`config.mk`:
```
export PLATFORM = ihp-sg13g2
export DESIGN_NAME = mult_controller
export DESIGN_NICKNAME = d
export VERILOG_FILES = /design/src/rtl/mult_pkg.sv /design/src/rtl/step_counter.sv /design/src/rtl/mult_controller.sv
export SDC_FILE = /design/constraint.sdc
export NUM_CORES = 1
export LEC_CHECK = 0
export ABC_AREA = 1
export ABC_CLOCK_PERIOD_IN_PS = 1350
export BUFFER_PORTS_ARGS = -buffer_cell sg13g2_buf_2
export CAP_MARGIN = 10
export CORE_AREA = 24 24 87 90
export CTS_BUF_LIST = sg13g2_buf_4 sg13g2_buf_8
export DETAILED_ROUTE_END_ITERATION = 16
export DIE_AREA = 0 0 111 114
export PLACE_DENSITY = 0.7
export SLEW_MARGIN = 20
export SYNTH_ARGS = -nofsm -noshare
export SYNTH_HDL_FRONTEND = slang
export SYNTH_SLANG_ARGS = --single-unit
```
`constraint.sdc`:
```
create_clock -name clock -period 1.35 [get_ports clock]
set_clock_uncertainty 0.1 [all_clocks]
set_input_delay 0.2025 -clock clock [delete_from_list [all_inputs] [get_ports clock]]
set_output_delay 0.2025 -clock clock [all_outputs]
set_load 0.01 [all_outputs]
```
`src/rtl/mult_pkg.sv`:
```
// Shared types and sizing helpers for the shift-add multiplier controller.
package mult_pkg;

  typedef enum logic [2:0] {IDLE, LOAD, RUN, CAPTURE, DONE} mult_state_t;

  localparam int DEFAULT_N = 4;

  function automatic int cnt_width(input int n);
    return $clog2(n + 1);
  endfunction

endpackage

```
`src/rtl/step_counter.sv`:
```
// Down-counter that paces the RUN phase; reloads to n and flags the final step.
module step_counter
  import mult_pkg::*;
#(
  parameter int n = DEFAULT_N
) (
  input  logic clock,
  input  logic reset,
  input  logic load_cnt,
  input  logic dec,
  output logic last
);

  localparam int W = cnt_width(n);

  logic [W-1:0] cnt_q, cnt_d;

  // Holds at zero rather than wrapping, so a stray dec can never restart a run.
  always_comb begin
    cnt_d = cnt_q;
    if (load_cnt) begin
      cnt_d = W'(n);
    end else if (dec && (cnt_q != '0)) begin
      cnt_d = cnt_q - W'(1);
    end
  end

  always_ff @(posedge clock or posedge reset) begin
    if (reset) begin
      cnt_q <= '0;
    end else begin
      cnt_q <= cnt_d;
    end
  end

  assign last = (cnt_q == W'(1));

endmodule

```
`src/rtl/mult_controller.sv`:
```
// Sequencer for the shift-add multiplier: load, n add/shift steps, capture, hold until ack.
module mult_controller
  import mult_pkg::*;
#(
  parameter int n = DEFAULT_N
) (
  input  logic           clock,
  input  logic           reset,
  input  logic           start,
  input  logic           ack,
  input  logic           q0,
  input  logic [2*n-1:0] product_in,
  output logic           load,
  output logic           add_shift,
  output logic           shift,
  output logic           busy,
  output logic           done,
  output logic [2*n-1:0] product
);

  mult_state_t    state_q, state_d;
  logic           load_q, run_q, busy_q, done_q;
  logic [2*n-1:0] product_q, product_d;
  logic           load_cnt, dec, last;

  assign load_cnt = (state_q == LOAD);
  assign dec      = (state_q == RUN);

  step_counter #(.n(n)) u_step_counter (
    .clock    (clock),
    .reset    (reset),
    .load_cnt (load_cnt),
    .dec      (dec),
    .last     (last)
  );

  always_comb begin
    state_d   = state_q;
    product_d = product_q;
    case (state_q)
      IDLE:    if (start) state_d = LOAD;
      LOAD:    state_d = RUN;
      RUN:     if (last) state_d = CAPTURE;
      CAPTURE: begin
        state_d   = DONE;
        product_d = product_in;
      end
      DONE:    if (ack) state_d = IDLE;
      default: state_d = IDLE;
    endcase
  end

  // Status flags are registered from the next state so they line up with state_q.
  always_ff @(posedge clock or posedge reset) begin
    if (reset) begin
      state_q   <= IDLE;
      load_q    <= 1'b0;
      run_q     <= 1'b0;
      busy_q    <= 1'b0;
      done_q    <= 1'b0;
      product_q <= '0;
    end else begin
      state_q   <= state_d;
      load_q    <= (state_d == LOAD);
      run_q     <= (state_d == RUN);
      busy_q    <= (state_d == LOAD) || (state_d == RUN) || (state_d == CAPTURE);
      done_q    <= (state_d == DONE);
      product_q <= product_d;
    end
  end

  assign load      = load_q;
  assign add_shift = run_q & q0;
  assign shift     = run_q & ~q0;
  assign busy      = busy_q;
  assign done      = done_q;
  assign product   = product_q;

endmodule
```
After elaboration in Yosys (flattened, before gate mapping)
Index checks and enable logic that the tools add are counted.
- $add $sub $neg: 1
- multipliers: 0
- divide/modulo/power cells: 0
- order comparisons: 0
- eq/ne operators: 9
- shifts and indexed selects: 0
- multiplexer cells: 6
- bitwise gates (word level): 3
- reduce and logical (&&, ||, !) cells: 6
- operator list (kind ; count):
    2-to-1 mux 3 bit ; 5
    one-hot mux 3 bit (5 select lines) ; 1
    equality test 3 x 2 -> 1 bit (second input constant) ; 4
    equality test 3 x 1 -> 1 bit (second input constant) ; 3
    equality test 3 bit (second input constant) ; 2
    zero test 3 bit ; 1
    nonzero test 3 bit ; 1
    subtractor 3 x 1 -> 3 bit (second input constant) ; 1
    bitwise AND 1 bit ; 2
    logical OR 1 bit ; 2
    nonzero test 2 bit ; 1
    logical AND 1 bit ; 1
    NOT 1 bit ; 1
- flip-flop bits (word level): 18
- latch bits: 0
- memory bits (writable): 0
- memory bits (read-only): 0
- bits of input ports: 13
- logic and storage cells: 32
- memories: 0

Logic depth before layout (Yosys ltp)
Gate-level depths: netlist of run 1.
- depth in word-level cells: 6
- mapped depth: 6

Modules after synthesis
From an unflattened synthesis of run 1, not the netlist that was laid out.
- cell total of the unflattened synthesis: 82
- area total of the unflattened synthesis: 1375.3 um^2
- modules (own cells, without submodules) (module ; instances ; cells each ; area each (um^2)):
    mult_controller ; 1 ; 63 ; 1092.3
    step_counter ; 1 ; 19 ; 283.0

Least setup slack after synthesis of run 1
Ideal clock, no wire load.
- path type: reg-to-reg
- start point: register, netlist name done
- end point: register product_q[0] (netlist: product[0])
- setup time: 0.126 ns
- arrival: 0.600 ns
- required time: 1.124 ns
- setup slack: 0.524 ns
- stages on the path, launching flop included: 7
- path buffers: 2
- clock period less this slack: 0.826 ns
- path through: dfrbpq_1 -> inv_4 -> nand3_1 -> buf_4 -> buf_16 -> nand2_1 -> o21ai_1
- RTL lines (element ; line ; RTL):
    end signal, assigned ; mult_controller.sv:68 ; product_q <= product_d;
    end, declared ; mult_controller.sv:23 ; logic [2*n-1:0] product_q, product_d;

==> results of run 1 <==
layout make-up:
cell class | instances | area, um2
clock buffers | 5 | 72.6
fillers | 247 | 2120
multi-input cells | 48 | 414
repair buffers | 29 | 258
inverters | 16 | 92.5
flip-flops and latches | 17 | 833
clock inverters | 3 | 16.3
per-layer routing:
metal | vias up | routed length [um] | track usage, % | part of all wire [%]
Metal1 | 334 | - | - | -
Metal2 | 255 | 1600 | 8.91 | 60
Metal3 | 6 | 1050 | 4.63 | 40
Metal4 | 0 | 13 | 0 | 0.49
Metal5 | - | 0 | 0 | 0
kinds of logic after synthesis:
group | share of synthesized area [%]
compound gates | 5.84
simple gates | 22.7
xor+xnor | 1.04
buf+inv | 10.9
flops | 59.5
Yosys cell counts, drive strengths merged:
cell type / count / area share, %
nor2b: 1 / 0.65
or2: 1 / 0.65
a21oi: 1 / 0.65
o21ai: 8 / 5.2
xor2: 1 / 1.0
nand3b: 1 / 0.91
inv: 16 / 6.6
dfrbpq: 17 / 60
buf: 2 / 4.3
nand2: 18 / 9.3
nand3: 3 / 1.9
nor2: 9 / 4.9
nor3: 4 / 3.6
nand2b: 1 / 0.65
flip-flops by register name, summed over array words and instances (netlist names):
register              cells
done                      1
run_q                     1
u_step_counter.cnt_q      3
product                   8
load                      1
busy                      1
state_q                   2
worst reg2reg max path, stage delays in order, from the launching register on:
cell and delay, ps:
dfrbpq_1 240, inv_4 40, nand3_1 170, buf_1 190
o21ai_1 110
power groups by stage:
stage / clock network [uW] / registers (uW) / logic [uW]
global placement: 0 / 1120 / 484
finish: 262 / 1120 / 493
CTS: 273 / 1120 / 506
floorplan: 0 / 1140 / 301
detailed placement: 0 / 1120 / 502
global route: 295 / 1140 / 556
through the flow:
stage | setup slack [ps] | cells
after floorplan | 524 | 83
after CTS | 367 | 118
final | 365 | 118
after global routing | 300 | 118
after global placement | 439 | 110
after detailed placement | 394 | 110
worst min path at each step:
stage,end,cells after the start
after floorplan,product[0],2
after global routing,product[4],3
after CTS,product[4],3
final,product[4],3
after global placement,product[3],2
after detailed placement,product[4],2
==> out/results.txt, run 1 <==
run status -> finished clean
port bufs -> 25
R2R Path End -> product[1]
antenna-violating nets left -> 0
most frequent cells in the layout -> buf_2, inv_1, nand2_1
minimum clock period -> 985 ps
Worst R2R Setup Slack -> 370 ps
most common library cell in the layout ignoring fill and taps -> buf_2
crit path to -> product[1]
CTS sink count -> 17
CP max stage delay -> 240 ps
tap cells -> 0
CTS tree -> built
Worst EP arrival -> 940 ps
switching part of the total -> 26.5%
Internal -> 1370 uW
Core ar. -> 0.00380 mm2
Hold Buf Count CTS -> 0
First DRT Iteration DRCs -> 35
min-delay src -> product_in[4]
Yosys warnings -> 1
Fin Setup TNS -> 0 ps
fin nets -> 130
DP Wirelength -> 2130 um
fin. max-slew vios -> 0
diode count -> 0
PostCTS Resize Cnt -> 0
fmax -> 1020 MHz
max-fanout violation count -> 0
Pleak -> 0.137 uW
critical path type -> flop to flop
CP Depth -> 4
FF+latch count, synth -> 17
drt wl/cell -> 22.6 um
syn_area_per_cell -> 16.9 um2
register area share after synthesis -> 59.5%
Worst EP required -> 1300 ps
initial antenna violation count -> 0
H-tree lvl count -> 2
Clock Power Share -> 14.0%
final hold vios -> 0
critical path, cell by cell -> inv_4, nand3_1, buf_1, o21ai_1
Starting Density -> 36.8%
VDD IR max -> 0.00728 V
unrepaired setup endpoints after global routing -> no
Cells after Synth -> 83
number of global-route vias before repair -> 632
delay-heaviest family, CP -> flip-flops
Max Cap Viol -> 0
Clock Pin Slew Worst Setup and Hold Paths -> 40 ps
final WL -> 2670 um
total grt overflow -> 0
Switching Power -> 495 uW
first-pass GRT wire length -> 4110 um
Pwr Total -> 1870 uW
Reg power frac -> 59.6%
CP Launch Type -> flop
worst hold slack -> 91.0 ps
Setup-failing EPs final -> 0
Placed Instance Area -> 0.00160 mm2
worst r2r path cells -> 4
critical path fanouts, max -> 8
I/O Pins -> 26
drc violations -> 0
Via density -> 5.04
Buf/Inv on CP -> 2
worst flop-to-flop path startpoint -> done
clk buf depth -> 2
layout cell share with drive strength beyond 1 -> 29.7%
Mapped Nets -> 96
Finished Core Util -> 44.3%
Slowest cell on crit path -> dfrbpq_1
area delta synth->final -> 20.5%
fin crit share -> 72.9%
die area -> 0.0127 mm2
pin count of the biggest net entering global routing -> 9
post-synth cell types -> 18
routed vias -> 595
worst skew pair latency -> 180 ps
clk root buf -> buf_4
crit end category -> flop
GR Util All Layers -> 3.24%
normalized max-slew margin -> 92.4%
PwrDens -> 1110 mW/mm2
die width -> 111 um
Rows -> 16
final instance area -> 0.00169 mm2
crit path from -> done
Initial DRT Pass Iterations -> 4
HP Class -> input pin to flop
number of CTS-inserted buffers -> 5
gpl congestion -> 0.507
Post-CTS Setup Inserts -> 0
Combinational Power Share -> 26.3%
measured slew at the worst slew-check pin -> 191 ps
die height -> 114 um
Mapped Area -> 0.00140 mm2
Power figures use the tool's default switching activity.
==> inputs of run 2 (changes only) <==
Settings changed: ABC_CLOCK_PERIOD_IN_PS 1350 to 900, PLACE_DENSITY 0.7 to 0.72.
Clock period 1.35 ns to 0.9 ns, I/O delays scaled along.
==> out/results.txt, run 2 (same netlist as run 1, synthesis figures left out) <==
Starting Density -> 36.8%
Initial DRT Pass Iterations -> 4
minimum clock period -> 843 ps
Pleak -> 0.134 uW
Fin Setup TNS -> 0 ps
Slowest cell on crit path -> dfrbpq_2
run status -> finished clean
most frequent cells in the layout -> buf_2, inv_1, nand2_1
CTS tree -> built
CP Launch Type -> flop
layout cell share with drive strength beyond 1 -> 33.3%
R2R Path End -> product[7]
Core ar. -> 0.00380 mm2
tap cells -> 0
clk root buf -> buf_4
critical path type -> flop to flop
worst r2r path cells -> 4
pre-CTS setup slack -> 13.3 ps
Setup-failing EPs final -> 0
Hold Buf Count CTS -> 0
diode count -> 0
die area -> 0.0127 mm2
Worst EP required -> 850 ps
fillers -> 257
critical path fanouts, max -> 8
drt wl/cell -> 21.2 um
fin crit share -> 93.7%
clk buf depth -> 2
area delta synth->final -> 23.9%
Max Cap Viol -> 0
first-pass GRT wire length -> 3960 um
First DRT Iteration DRCs -> 33
HP Class -> input pin to flop
GRT Metal3 Usage -> 5.09%
total grt overflow -> 0
drc violations -> 0
PwrDens -> 1650 mW/mm2
worst flop-to-flop path startpoint -> done
max FFs per register -> 8
delay-heaviest family, CP -> flip-flops
Worst R2R Setup Slack -> 60 ps
Worst Hold Path Cells -> 3
initial antenna violation count -> 0
fin. max-slew vios -> 0
CP max stage delay -> 220 ps
I/O Pins -> 26
Hold EP -> product[2]
measured slew at the worst slew-check pin -> 154 ps
worst skew pair latency -> 180 ps
min-delay src -> product_in[2]
CTS sink count -> 17
GR Metal2 Demand/Resource -> 7.60%
DP Wirelength -> 2100 um
fin nets -> 135
number of global-route vias before repair -> 598
Rows -> 16
critical path, cell by cell -> inv_4, nand3_1, buf_2, o21ai_1
antenna-violating nets left -> 0
DP Cell Count -> 111
pin count of the biggest net entering global routing -> 9
number of CTS-inserted buffers -> 5
final WL -> 2610 um
grt Metal4 use -> 0.154%
gpl congestion -> 0.528
crit end category -> flop
grt peak-use layer -> Metal2
max-fanout violation count -> 0
most common library cell in the layout ignoring fill and taps -> buf_2
Worst EP arrival -> 800 ps
final setup margin -> 56.6 ps
port bufs -> 25
H-tree lvl count -> 2
final hold vios -> 0
unrepaired setup endpoints after global routing -> yes
normalized max-slew margin -> 93.9%
Final Non-Filler Cells -> 123
die width -> 111 um
VDD IR max -> 0.00631 V
routed vias -> 617
Clock Pin Slew Worst Setup and Hold Paths -> 40 ps
Via density -> 5.02
fmax -> 1190 MHz
Buf/Inv on CP -> 2
GR Util All Layers -> 3.12%
die height -> 114 um
[run 2: changes by cell type in the layout (fill, tap and decap cells not counted)]
cell / change
buf_2: +3
buf_1: +2
dfrbpq_2: +3
dfrbpq_1: -3
[run 2: metal layers]
metal | vias to the layer above | routed length [um]
Metal1 | 347 | -
Metal5 | - | 0
Metal2 | 255 | 1280
Metal4 | 0 | 91
Metal3 | 15 | 1240
[run 2: worst register-to-register path, delay by kind of cell, from the launching register on]
| kind | cells | stage delay, ps |
|---|---|---|
| compound gates | 1 | 110 |
| flops | 1 | 220 |
| buf+inv | 2 | 170 |
| simple gates | 1 | 120 |
[run 2: stage by stage]
stage | util, % | power [uW] | area (um2) | hold WS [ps]
after floorplan | - | 2150 | 1400 | 145
after global placement | 42.2 | 2400 | 1610 | 177
after detailed placement | 42.2 | 2440 | 1610 | 181
after CTS | 44.6 | 2840 | 1700 | 17.7
after global routing | 45.6 | 3050 | 1730 | 10.2
final | 45.6 | 2850 | 1730 | 19.9
[run 2: how the worst max path moves through the flow]
| stage | from | endpoint | slack [ps] | cells after the start |
|---|---|---|---|---|
| 6_report | done | product[7] | 60 | 4 |
| 5_1_grt | done | product[7] | -20 | 4 |
| 4_1_cts | state_q[1] | u_step_counter.cnt_q[0] | 20 | 5 |
| 3_5_place_dp | done | product[7] | 10 | 4 |
| 3_3_place_gp | done | u_step_counter.cnt_q[0] | 70 | 4 |
| 2_1_floorplan | done | product[0] | 70 | 6 |
[run 2: layout make-up]
cell class | count | area [um2] | share of cell area, %
inverters | 16 | 92.5 | 5.34
repair buffers | 34 | 299 | 17.3
flip-flops and latches | 17 | 838 | 48.4
multi-input cells | 48 | 414 | 23.9
clock inverters | 3 | 16.3 | 0.942
clock buffers | 5 | 72.6 | 4.19
[run 2: timing repair]
item / in CTS / in global routing
setup buffers: 0 / 4
hold endpoints to repair: 0 / 0
endpoints found under the setup margin: 1 / 8
gates resized for setup: 1 / 4
pin swaps: 0 / 3
cloned: 0 / 0
[run 2: power by group]
| part | switching (uW) | total [uW] | internal (uW) |
|---|---|---|---|
| logic | 408 | 776 | 368 |
| registers | 161 | 1690 | 1520 |
| clock network | 176 | 390 | 214 |
| total | 744 | 2850 | 2110 |
